**src/rtl/btb_update.sv**
```systemverilog
// BTB update stage: read-modify-write of one 2-way set per resolved branch.
// Hit updates counter/target, a taken miss allocates a way, and the LRU bit lives in set[0].
module btb_update #(
    parameter int PC_W    = 32,
    parameter int INDEX_W = 3,
    parameter int TAG_W   = 27,
    parameter int SET_W   = 128
) (
    input  logic               clk,
    input  logic               rst,
    input  logic               upd_valid,
    output logic               upd_ready,
    input  logic [PC_W-1:0]    upd_pc,
    input  logic               upd_taken,
    input  logic [PC_W-1:0]    upd_target,
    output logic [INDEX_W-1:0] update_index,
    input  logic [SET_W-1:0]   update_set,
    output logic [INDEX_W-1:0] write_index,
    output logic [SET_W-1:0]   write_set,
    output logic               write_en,
    output logic               upd_hit,
    output logic               upd_alloc
);

    typedef enum logic [1:0] {
        S_IDLE  = 2'd0,
        S_READ  = 2'd1,
        S_WRITE = 2'd2
    } state_t;

    state_t              r_state;
    state_t              w_next_state;
    logic [PC_W-1:2]     r_pc;
    logic                r_taken;
    logic [PC_W-1:0]     r_target;
    logic [SET_W-1:0]    r_set;
    logic                w_accept;
    logic                w_hit0;
    logic                w_hit1;
    logic                w_victim1;
    logic                w_lru;
    logic [63:0]         w_new0;
    logic [63:0]         w_new1;
    logic                w_unused;

    function automatic logic [1:0] ctr_next(input logic [1:0] ctr, input logic taken);
        logic [1:0] res;
        if (taken) begin
            res = (ctr == 2'd3) ? 2'd3 : ctr + 2'd1;
        end else begin
            res = (ctr == 2'd0) ? 2'd0 : ctr - 2'd1;
        end
        return res;
    endfunction

    function automatic logic [63:0] hit_way(input logic [63:0] way, input logic taken,
                                            input logic [31:0] target);
        logic [63:0] res;
        res        = way;
        res[62:61] = ctr_next(way[62:61], taken);
        if (taken) begin
            res[33:2] = target;
        end else begin
            res[33:2] = way[33:2];
        end
        res[1:0] = 2'b00;
        return res;
    endfunction

    function automatic logic [63:0] alloc_way(input logic [TAG_W-1:0] tag, input logic [31:0] target);
        return {1'b1, 2'b10, tag, target, 2'b00};
    endfunction

    assign w_accept     = upd_valid && upd_ready;
    assign upd_ready    = rst && (r_state == S_IDLE);
    assign update_index = r_pc[INDEX_W+1:2];
    assign write_index  = r_pc[INDEX_W+1:2];
    assign w_hit0       = r_set[63]  && (r_set[60:34]  == r_pc[PC_W-1:5]);
    assign w_hit1       = r_set[127] && (r_set[124:98] == r_pc[PC_W-1:5]);
    // Way0 is filled first; once both are valid the LRU bit picks the victim.
    assign w_victim1    = r_set[63] && (!r_set[127] || r_set[0]);
    assign w_unused     = ^{upd_pc[1:0], r_set[65:64], r_set[1]};

    // State, request and set-snapshot registers.
    always_ff @(posedge clk or negedge rst) begin
        if (!rst) begin
            r_state  <= S_IDLE;
            r_pc     <= '0;
            r_taken  <= 1'b0;
            r_target <= '0;
            r_set    <= '0;
        end else begin
            r_state <= w_next_state;
            if (w_accept) begin
                r_pc     <= upd_pc[PC_W-1:2];
                r_taken  <= upd_taken;
                r_target <= upd_target;
            end
            if (r_state == S_READ) begin
                r_set <= update_set;
            end
        end
    end

    // Next state and write-back decode; ways keep their contents unless hit or allocated.
    always_comb begin
        w_next_state = r_state;
        write_en     = 1'b0;
        upd_hit      = 1'b0;
        upd_alloc    = 1'b0;
        write_set    = '0;
        w_new0       = {r_set[63:2], 2'b00};
        w_new1       = {r_set[127:66], 2'b00};
        w_lru        = r_set[0];
        case (r_state)
            S_IDLE: begin
                if (w_accept) begin
                    w_next_state = S_READ;
                end else begin
                    w_next_state = S_IDLE;
                end
            end
            S_READ: begin
                w_next_state = S_WRITE;
            end
            S_WRITE: begin
                w_next_state = S_IDLE;
                if (w_hit0) begin
                    w_new0   = hit_way(w_new0, r_taken, r_target);
                    w_lru    = 1'b1;
                    write_en = 1'b1;
                    upd_hit  = 1'b1;
                end else if (w_hit1) begin
                    w_new1   = hit_way(w_new1, r_taken, r_target);
                    w_lru    = 1'b0;
                    write_en = 1'b1;
                    upd_hit  = 1'b1;
                end else if (r_taken) begin
                    if (w_victim1) begin
                        w_new1 = alloc_way(r_pc[PC_W-1:5], r_target);
                        w_lru  = 1'b0;
                    end else begin
                        w_new0 = alloc_way(r_pc[PC_W-1:5], r_target);
                        w_lru  = 1'b1;
                    end
                    write_en  = 1'b1;
                    upd_alloc = 1'b1;
                end else begin
                    write_en = 1'b0;
                end
                if (write_en) begin
                    write_set = {w_new1, w_new0[63:1], w_lru};
                end else begin
                    write_set = '0;
                end
            end
            default: begin
                w_next_state = S_IDLE;
            end
        endcase
    end

endmodule

```
**config.mk**
```make
export PLATFORM = asap7
export DESIGN_NAME = btb_update
export DESIGN_NICKNAME = d
export VERILOG_FILES = /design/src/rtl/btb_update.sv
export SDC_FILE = /design/constraint.sdc
export NUM_CORES = 1
export LEC_CHECK = 0
export ABC_AREA = 1
export BUFFER_PORTS_ARGS = -buffer_cell BUFx2_ASAP7_75t_R
export CAP_MARGIN = 10
export CORE_MARGIN = 1.5
export CORE_UTILIZATION = 57
export CORNER = TC
export CTS_CLUSTER_SIZE = 10
export DETAILED_ROUTE_END_ITERATION = 16
export PLACE_DENSITY_LB_ADDON = 0.15
export SYNTH_ARGS = -nofsm -noshare
export SYNTH_HDL_FRONTEND = slang
export SYNTH_SLANG_ARGS = --single-unit
```
**constraint.sdc**
```tcl
# times in ps, capacitances in fF
create_clock -name clk -period 480 [get_ports clk]
set_input_delay 96 -clock clk [delete_from_list [all_inputs] [get_ports clk]]
set_output_delay 96 -clock clk [all_outputs]
set_load 2 [all_outputs]
```
Yosys cells after proc, flatten, opt, wreduce, memory -nomap -nowiden. Cells that the tools add are included.

Bits of input ports: 196. Output and inout port bits: 138. Logic and storage cells: 60. Flip-flop bits (word level): 193.

Muxes and demuxes: 35. Reductions and logical operators: 10. Equality and inequality tests: 6. $add $sub $neg: 4.

Operator list (number): $mux W64 (8); $mux W128 (2); $mux W32 (2); $eq A27 B27 Y1 (2); $mux W1 (16); $mux W2 (6); $eq A2 B2 Y1 const B (3); $logic_not A2 Y1 (3); $logic_and A1 B1 Y1 (5); $add A2 B1 Y2 const B (2); $pmux W2 S2 (1); $sub A2 B1 Y2 const B (2); $eq A2 B1 Y1 const B (1); $logic_not A1 Y1 (1); $logic_or A1 B1 Y1 (1).

Longest topological paths before layout. Gate-level depths: netlist of the first run.

Word-level depth: 9. Depth in mapped cells: 14. Gate-level depth less buffers: 12.

Worst setup path before layout of the first run. OpenSTA, ideal clock, no wires.

Path kind: register to output. Start point: register r_pc[14] in the netlist's numbering. End point: output write_set[100]. Cell stages (with the launch flop): 14. Buffers on the path: 3. Arrival time: 337.8 ps. Setup slack: 46.2 ps. Data required time: 384.0 ps. Cells stage by stage: DFFASRHQNx1 -> INVx1 -> AOI22x1 -> NAND2x1 -> NOR2x1 -> NAND2x1 -> NOR2x1 -> NAND2x2 -> NAND2x1 -> OAI21x1 -> BUFx3 -> BUFx6f -> BUFx6f -> AOI21x1.

Longest elaborated chain between the ends: 7. Elaborated cells between the ends (all ways): 11. Those cells by class: eq/ne (2); mux (7); reduce/logical (2).

Ends and longest elaborated chain: start: declaration (line 33) `logic [PC_W-1:2] r_pc;`; start signal: assignment (line 95) `r_pc <= upd_pc[PC_W-1:2];`; $eq A27 B27 Y1 (line 79) `assign w_hit1 = r_set[127] && (r_set[124:98] == r_pc[PC_W-1:5]);`; $logic_and A1 B1 Y1 (line 79); $mux W1 (line 133) `end else if (w_hit1) begin`; $mux W1 (line 128) `if (w_hit0) begin`; $mux W1 (line 115) `case (r_state)`; $mux W128 (*) (line 151) `if (write_en) begin`; $mux W128 (*) (line 115); end: declaration (line 19) `output logic [SET_W-1:0] write_set,`.

Every way passes the cells marked *; elsewhere a longest branch is shown, timed or not. The select of a mux whose other input is x is not followed.

Final worst setup path of the first run.
Start point: register r_pc[30] in the netlist's numbering. End point: output write_set[25].

The elaborated chain is that of the path after synthesis.

==> results.md, run 1 <==
- Tightest hold margin: 8.352 ps
- I/O pins: approximately 330
- Worst Max-Slew Pin Slew: 238.6 ps
- CP Class: register to primary output
- Pin count of the biggest net entering global routing: roughly 130
- Vias: 18600
- Crit-path cells: BUFx3 > XOR2x2 > NOR2x1 > NAND2x1 > NOR3x1 > NAND2x2 > NAND2x1 > OAI21x1 > BUFx6f > BUFx16f > BUFx12f > AOI21x1 > BUFx3
- Delay-heaviest family, CP: buffers and inverters
- Worst EP required: between 300 and 400 ps
- Post-synth ARST share: 100.0%
- DR iter-0 viols: roughly 380
- Cells after DPL: roughly 2300
- Violated checks: setup timing
- Worst hold path class: primary input to asynchronous set/reset pin
- Layout area overhead: 26.41%
- Via count of the first global-routing pass: around 16000
- Critical path destination: write_set[25]
- Hpwl dp: between 4000 and 5000 µm
- Die Y: roughly 22 µm
- Cell with the most instances after synthesis: NAND2x1
- Die ar.: approximately 500 µm²
- Core area: between 300 and 400 µm²
- Sequential-to-total area share from yosys stat: between 30% and 40%
- GPL Wtd Cong: about 0.60
- Total GRT Usage: approximately 15%
- Biggest area consumer among synthesized cells: DFFASRHQNx1
- Worst IR Drop VDD: roughly 2600 µV
- Number of CTS-inserted buffers: 17
- Post-Place Setup Slack: approximately 7.6 ps
- Max-cap viol count: 0
- DRC: 0
- Routed vias/inst: 7.712
- Max clock buf depth: 2
- Clock-pin slew on the worst setup and hold paths: 18 ps
- Htree depth: 4
- Root Driver: BUFx4
- Worst path bufs/invs: 5
- Port Buffers: approximately 330
- Crit path max fanout: 7
- RSZ-0062 raised after global routing: true
- ANT nets after route: 0
- Max stage delay on crit path: 70 ps
- Initial Util: 57.67%
- R2r setup slk: 71 ps
- Run status: finished, violations left
- Most common library cells after synthesis: NAND2x1 (200), INVx1 (197), AO21x1 (194), DFFASRHQNx1 (190), AND3x1 (189)
- Synth Flop Type: DFFASRHQNx1
- Synth area leaders: DFFASRHQNx1 (34%), AOI21x1 (8.5%), NAND2x1 (8.2%)
- Residual overflow from global routing: 0
- YS warnings: 1
- Syn Area/Cell: ~0.12 µm²
- # nets final: roughly 2500
- Final hold violations: 0
- Fmax: around 1.8 GHz
- First-pass GRT wire length: ~9400 µm
- Clock Skew: 6.301 ps
- CP Capture Type: primary output
- Share of cells above drive strength 1: approximately a third
- Slowest-stage cell, CP: DFFASRHQNx1
- Post-route setup slack: -75.00 ps
- Synthesized flop and latch total: between 150 and 200
- Clock sinks: 190
- Post-Layout Cell Count: between 2000 and 2500
- Nature of the critical path startpoint: register
- Rel. slew slack: 25.44%
- Power density over the cells: 7108 nW/µm²
- Rows: between 70 and 80
- Arrival @ worst endpoint: approximately 460 ps
- Fill count: roughly 1900
- Setup violations, final: between 100 and 150
- CP startpoint: r_pc[30]
- Clock Latency Late Sink: ~90 ps
- Worst R2R Start: r_state[0]
- Leakage: 0.2280 µW
- Reg2reg path depth: 6
- Post-Route WL: 6511 µm
- Mapped cell area: ~210 µm²
- Die W: between 20 and 25 µm
- Count of cell types in the netlist: 31
- Worst R2R End: r_set[55]
- Min Tclk post-route: approximately 560 ps
- DR pass1 iterations: 4
- Wire per inst: ~2.7 µm
- TritonCTS clock tree: done
- Fin crit share: 115.6%
- Mapped Cells: 1719
- Area share of the largest cell type after synthesis: 33.80%
- Stages on worst setup path: 13
- Final setup TNS: -8561 ps
- Final slew viol count: 0
- Ant diodes: 0
-- worst min path at each step --
| stage | startpoint | to | cells after the start |
|---|---|---|---|
| global route | rst | r_pc[25] | 1 |
| CTS | rst | r_set[101] | 1 |
| finish | rst | r_pc[25] | 1 |
| detailed placement | r_pc[4] | r_pc[4] | 2 |
| floorplan | r_pc[2] | r_pc[2] | 2 |
| global placement | r_pc[4] | r_pc[4] | 2 |
-- per-stage QoR --
| step | util [%] | total power [µW] | instance area (µm²) |
|---|---|---|---|
| after detailed placement | 66.64 | 1458 | 246.3 |
| after CTS | 70.64 | 1848 | 261.1 |
| after global placement | 66.64 | 1445 | 246.3 |
| final | 72.90 | 1915 | 269.4 |
| after global routing | 72.90 | 1969 | 269.4 |
| after floorplan | - | 1313 | 221.5 |
-- per-layer routing --
metal	wire [µm]	global-route usage (%)	vias up	share of wire [%]
M1	-	-	6521	-
M2	2081	34.72	9996	32
M3	3095	29.14	1833	48
M4	1101	5.615	248	17
M5	226	3.469	2	3.5
M6	0	0	2	0
M7	5	0.1120	-	0.077
-- placed cells by master, fill, tap and decap left out, types with 14 or more instances in the layout --
master / n
XNOR2x2: 32
NOR2x1: 131
INVx1: 186
AOI21x1: 155
NAND2x1: 175
NAND2x2: 29
OA22x2: 31
INVx2: 16
BUFx6f: 35
AO21x1: 194
TIEHIx1: 190
BUFx2: 209
AND3x1: 189
DFFASRHQNx1: 190
BUFx10: 22
BUFx3: 186
BUFx12f: 24
OAI22x1: 14
OAI21x1: 64
NAND3x1: 31
NOR2x2: 21
AOI22x1: 14
OA21x2: 65
-- where the power goes --
group / internal (µW) / switching (µW)
Clock: 181 / 181
Combinational: 431 / 527
Sequential: 516 / 78.8
Total: 1130 / 787
-- registers in the layout, summed over array words and instances (netlist names) --
register	count
r_pc	30
r_set	125
r_state	2
r_taken	1
r_target	32
-- repair_timing --
action                                 4_1_cts  5_1_grt
pin swaps                                   13       31
endpoints found under the hold margin        0        0
hold buffers                                 0        0
cloned                                      13       15
setup endpoints to repair                  128      128
gates resized for setup                    170      122
setup buffers                               25       30
-- kinds of logic after synthesis --
group / after synthesis / share of synthesized area, %
AND/OR/NAND/NOR: 590 / 25.61
AO/OA/AOI/OAI: 537 / 27.10
buffers and inverters: 350 / 9.715
flip-flops: 190 / 33.80
XOR/XNOR: 47 / 3.551
adder cells (fa/ha/maj): 3 / 0.1847
other: 2 / 0.04105
-- area by class of cell --
type / count / area [µm²] / share of cell area (%)
well taps: 142 / 4.141 / 1.537
tie cells: 193 / 8.442 / 3.133
clock buffers: 22 / 4.068 / 1.510
repair buffers: 473 / 47.31 / 17.56
multi-input cells: 1177 / 123.2 / 45.75
inverters: 207 / 9.462 / 3.512
flip-flops and latches: 190 / 72.03 / 26.73
clock inverters: 8 / 0.7144 / 0.2652
Power figures use the tool's default switching activity.
==> run 2: changes to the inputs <==
--- a/config.mk
+++ b/config.mk
@@ -14,6 +14,7 @@
 export CTS_CLUSTER_SIZE = 10
 export DETAILED_ROUTE_END_ITERATION = 16
 export PLACE_DENSITY_LB_ADDON = 0.15
+export REMOVE_ABC_BUFFERS = 1
 export SYNTH_ARGS = -nofsm -noshare
 export SYNTH_HDL_FRONTEND = slang
 export SYNTH_SLANG_ARGS = --single-unit
==> run 2 against run 1 <==
Net effect:
- the run still ends with setup timing unresolved
- largest cell class unchanged
- sequential power fell by 0.7%
- flip-flop and latch count is the same
- critical path type unchanged
- global-route usage up 0.89 points
==> results.md, run 2 (same netlist as run 1, synthesis figures left out) <==
- Hpwl dp: around 4200 µm
- Sequential power share: between 20 and 30%
- Via count of the first global-routing pass: around 17000
- DR pass1 iterations: 5
- Pin count of the biggest net entering global routing: 126
- Wire per inst: around 2.9 µm
- Fill count: around 1900
- Rel. slew slack: approximately 3.5%
- RSZ-0062 raised after global routing: true
- Die Y: 22.34 µm
- Worst Max-Slew Pin Slew: approximately 300 ps
- Internal power: 1169 µW
- Worst hold path class: primary input to asynchronous set/reset pin
- Worst EP required: ~380 ps
- Register name with the most flops: r_set
- Final hold violations: 0
- Delay-heaviest family, CP: buffers and inverters
- Min Tclk post-route: 556.6 ps
- DR iter-0 viols: between 300 and 400
- CP Class: register to primary output
- Total GRT Usage: between 10% and 20%
- Clock Skew: about 7.5 ps
- Leakage: ~0.25 µW
- Commonest cells after routing, fill and taps aside: BUFx2 (207), AO21x1 (194), DFFASRHQNx1 (190), TIEHIx1 (190), AND3x1 (189)
- Die ar.: 498.9 µm²
- Clock power share: between 15 and 20%
- Crit-path cells: BUFx3 > NOR2x1 > NOR2x1 > NAND2x1 > NOR2x1 > NAND2x1 > NOR2x1 > BUFx3 > AOI21x1 > BUFx6f > NAND2x2 > BUFx10 > NAND2x2 > AOI21x1 > BUFx2
- Power density over the cells: between 7000 and 8000 nW/µm²
- Max FFs per register: approximately 130
- Clock sinks: 190
- Most used cell, CP: NOR2x1
- Reg2reg path depth: 6
- Max clock buf depth: 2
- Post-route setup slack: -76.59 ps
- Routed vias/inst: about 7.8
- M2 wire length: slightly above 2000 µm
- DRC: 0
- Final setup TNS: -8670 ps
- Post-Route WL: 7014 µm
- Clock-pin slew on the worst setup and hold paths: ~20 ps
- Crit path max fanout: 10
- Post-Place Setup Slack: -2.888 ps
- Worst path bufs/invs: 5
- Rows: between 70 and 80
- Max stage delay on crit path: 63 ps
- Comb power frac: between 50% and 60%
- CP Capture Type: primary output
- Arrival @ worst endpoint: around 460 ps
- Stages on worst setup path: 15
- Port Buffers: 325
- Vias: 18960
- WL M4: ~1000 µm
- GPL Wtd Cong: ~0.6
- Ant diodes: 0
- ANT nets after route: 0
- Number of CTS-inserted buffers: 17
- Switch share: between 40% and 50%
- Share of cells above drive strength 1: about a third
- Final slew viol count: 0
- Root Driver: BUFx4
- Fin crit share: 116.0%
- Max-cap viol count: 0
- # nets final: about 2500
- Clock Latency Late Sink: ~91 ps
- Run status: finished, violations left
- Biggest regs: r_set: 125 flops, r_target: 32 flops, r_pc: 30 flops
- M3 wire len: 3499 µm
- Violated checks: setup timing
- Layout area overhead: 30.48%
- Sw Pwr: around 820 µW
- Commonest non-fill, non-tap cell in the layout: BUFx2
- Die W: 22.34 µm
- First-pass GRT wire length: just under 10000 µm
- Fmax: 1.797 GHz
- Nature of the critical path startpoint: register
- Core area: ~370 µm²
- Slowest-stage cell, CP: DFFASRHQNx1
- Htree depth: 4
- Initial Util: between 50% and 60%
- TritonCTS clock tree: done
- Setup violations, final: between 100 and 150
- Worst IR Drop VDD: 2833 µV
- Residual overflow from global routing: 0
- I/O pins: 334
-- run 2: changes by cell type in the layout (fill, tap and decap cells not counted), sizes merged --
| cell | change |
|---|---|
| BUF | +27 |
| INV | +2 |
-- run 2: final timing paths --
| kind | startpoint | endpoint | slack, ps |
|---|---|---|---|
| max reg2reg | r_state[0] | r_set[114] | 133 |
| min | rst | r_pc[3] | 21 |
| min reg2reg | r_pc[2] | r_pc[2] | 72 |
| max | r_pc[10] | write_set[56] | -77 |
| min in group clk | update_set[0] | r_set[0] | 27 |
| max in group asynchronous | rst | r_target[9] | 305 |
-- run 2: layout make-up --
cell class	count	area (µm²)	share of cell area, %
inverters	207	9.579	3.445
clock inverters	10	0.8894	0.3198
flip-flops and latches	190	72.03	25.90
multi-input cells	1177	124.9	44.91
repair buffers	500	53.73	19.32
well taps	142	4.141	1.489
tie cells	193	8.442	3.036
clock buffers	22	4.389	1.578
-- run 2: repair_timing --
action                     in CTS  in global routing
hold endpoints to repair        9                  0
pin swaps                      46                 58
setup endpoints to repair     128                128
hold buffers                    1                  0
setup buffers                  49                 16
gates cloned                   28                 18
resized for setup             268                112
-- run 2: per-layer routing --
layer,GRT usage (%),share of wire (%),up-vias
M5,5.674,5.5,7
M2,33.68,30,10180
M3,32.82,50,1880
M6,0,0.043,2
M1,-,-,6575
M7,0,0.014,-
M4,4.916,15,315
-- run 2: power by group through the flow --
stage | logic (µW) | registers, µW | clock network, µW
3_3_place_gp | 842 | 598 | 0
2_1_floorplan | 699 | 603 | 0
4_1_cts | 950 | 590 | 388
3_5_place_dp | 853 | 601 | 0
5_1_grt | 1040 | 597 | 402
6_report | 1010 | 591 | 389
-- run 2: through the flow --
step	total power [µW]	area, µm²	utilization [%]	instances	hold WS [ps]
2_1_floorplan	1303	210.0	-	1767	72.40
3_3_place_gp	1440	245.5	66.44	2300	72.36
3_5_place_dp	1453	245.5	66.44	2300	72.38
4_1_cts	1928	269.6	72.96	2410	14.40
5_1_grt	2040	278.1	75.25	2441	13.77
6_report	1989	278.1	75.25	2441	20.65
-- run 2: worst reg2reg max path, stage by stage (launching register included) --
cell	delay (ps)
DFFASRHQNx1	70
INVx3	14
BUFx6f	37
AND2x2	81
INVx3	12
BUFx6f	47
AO21x1	65
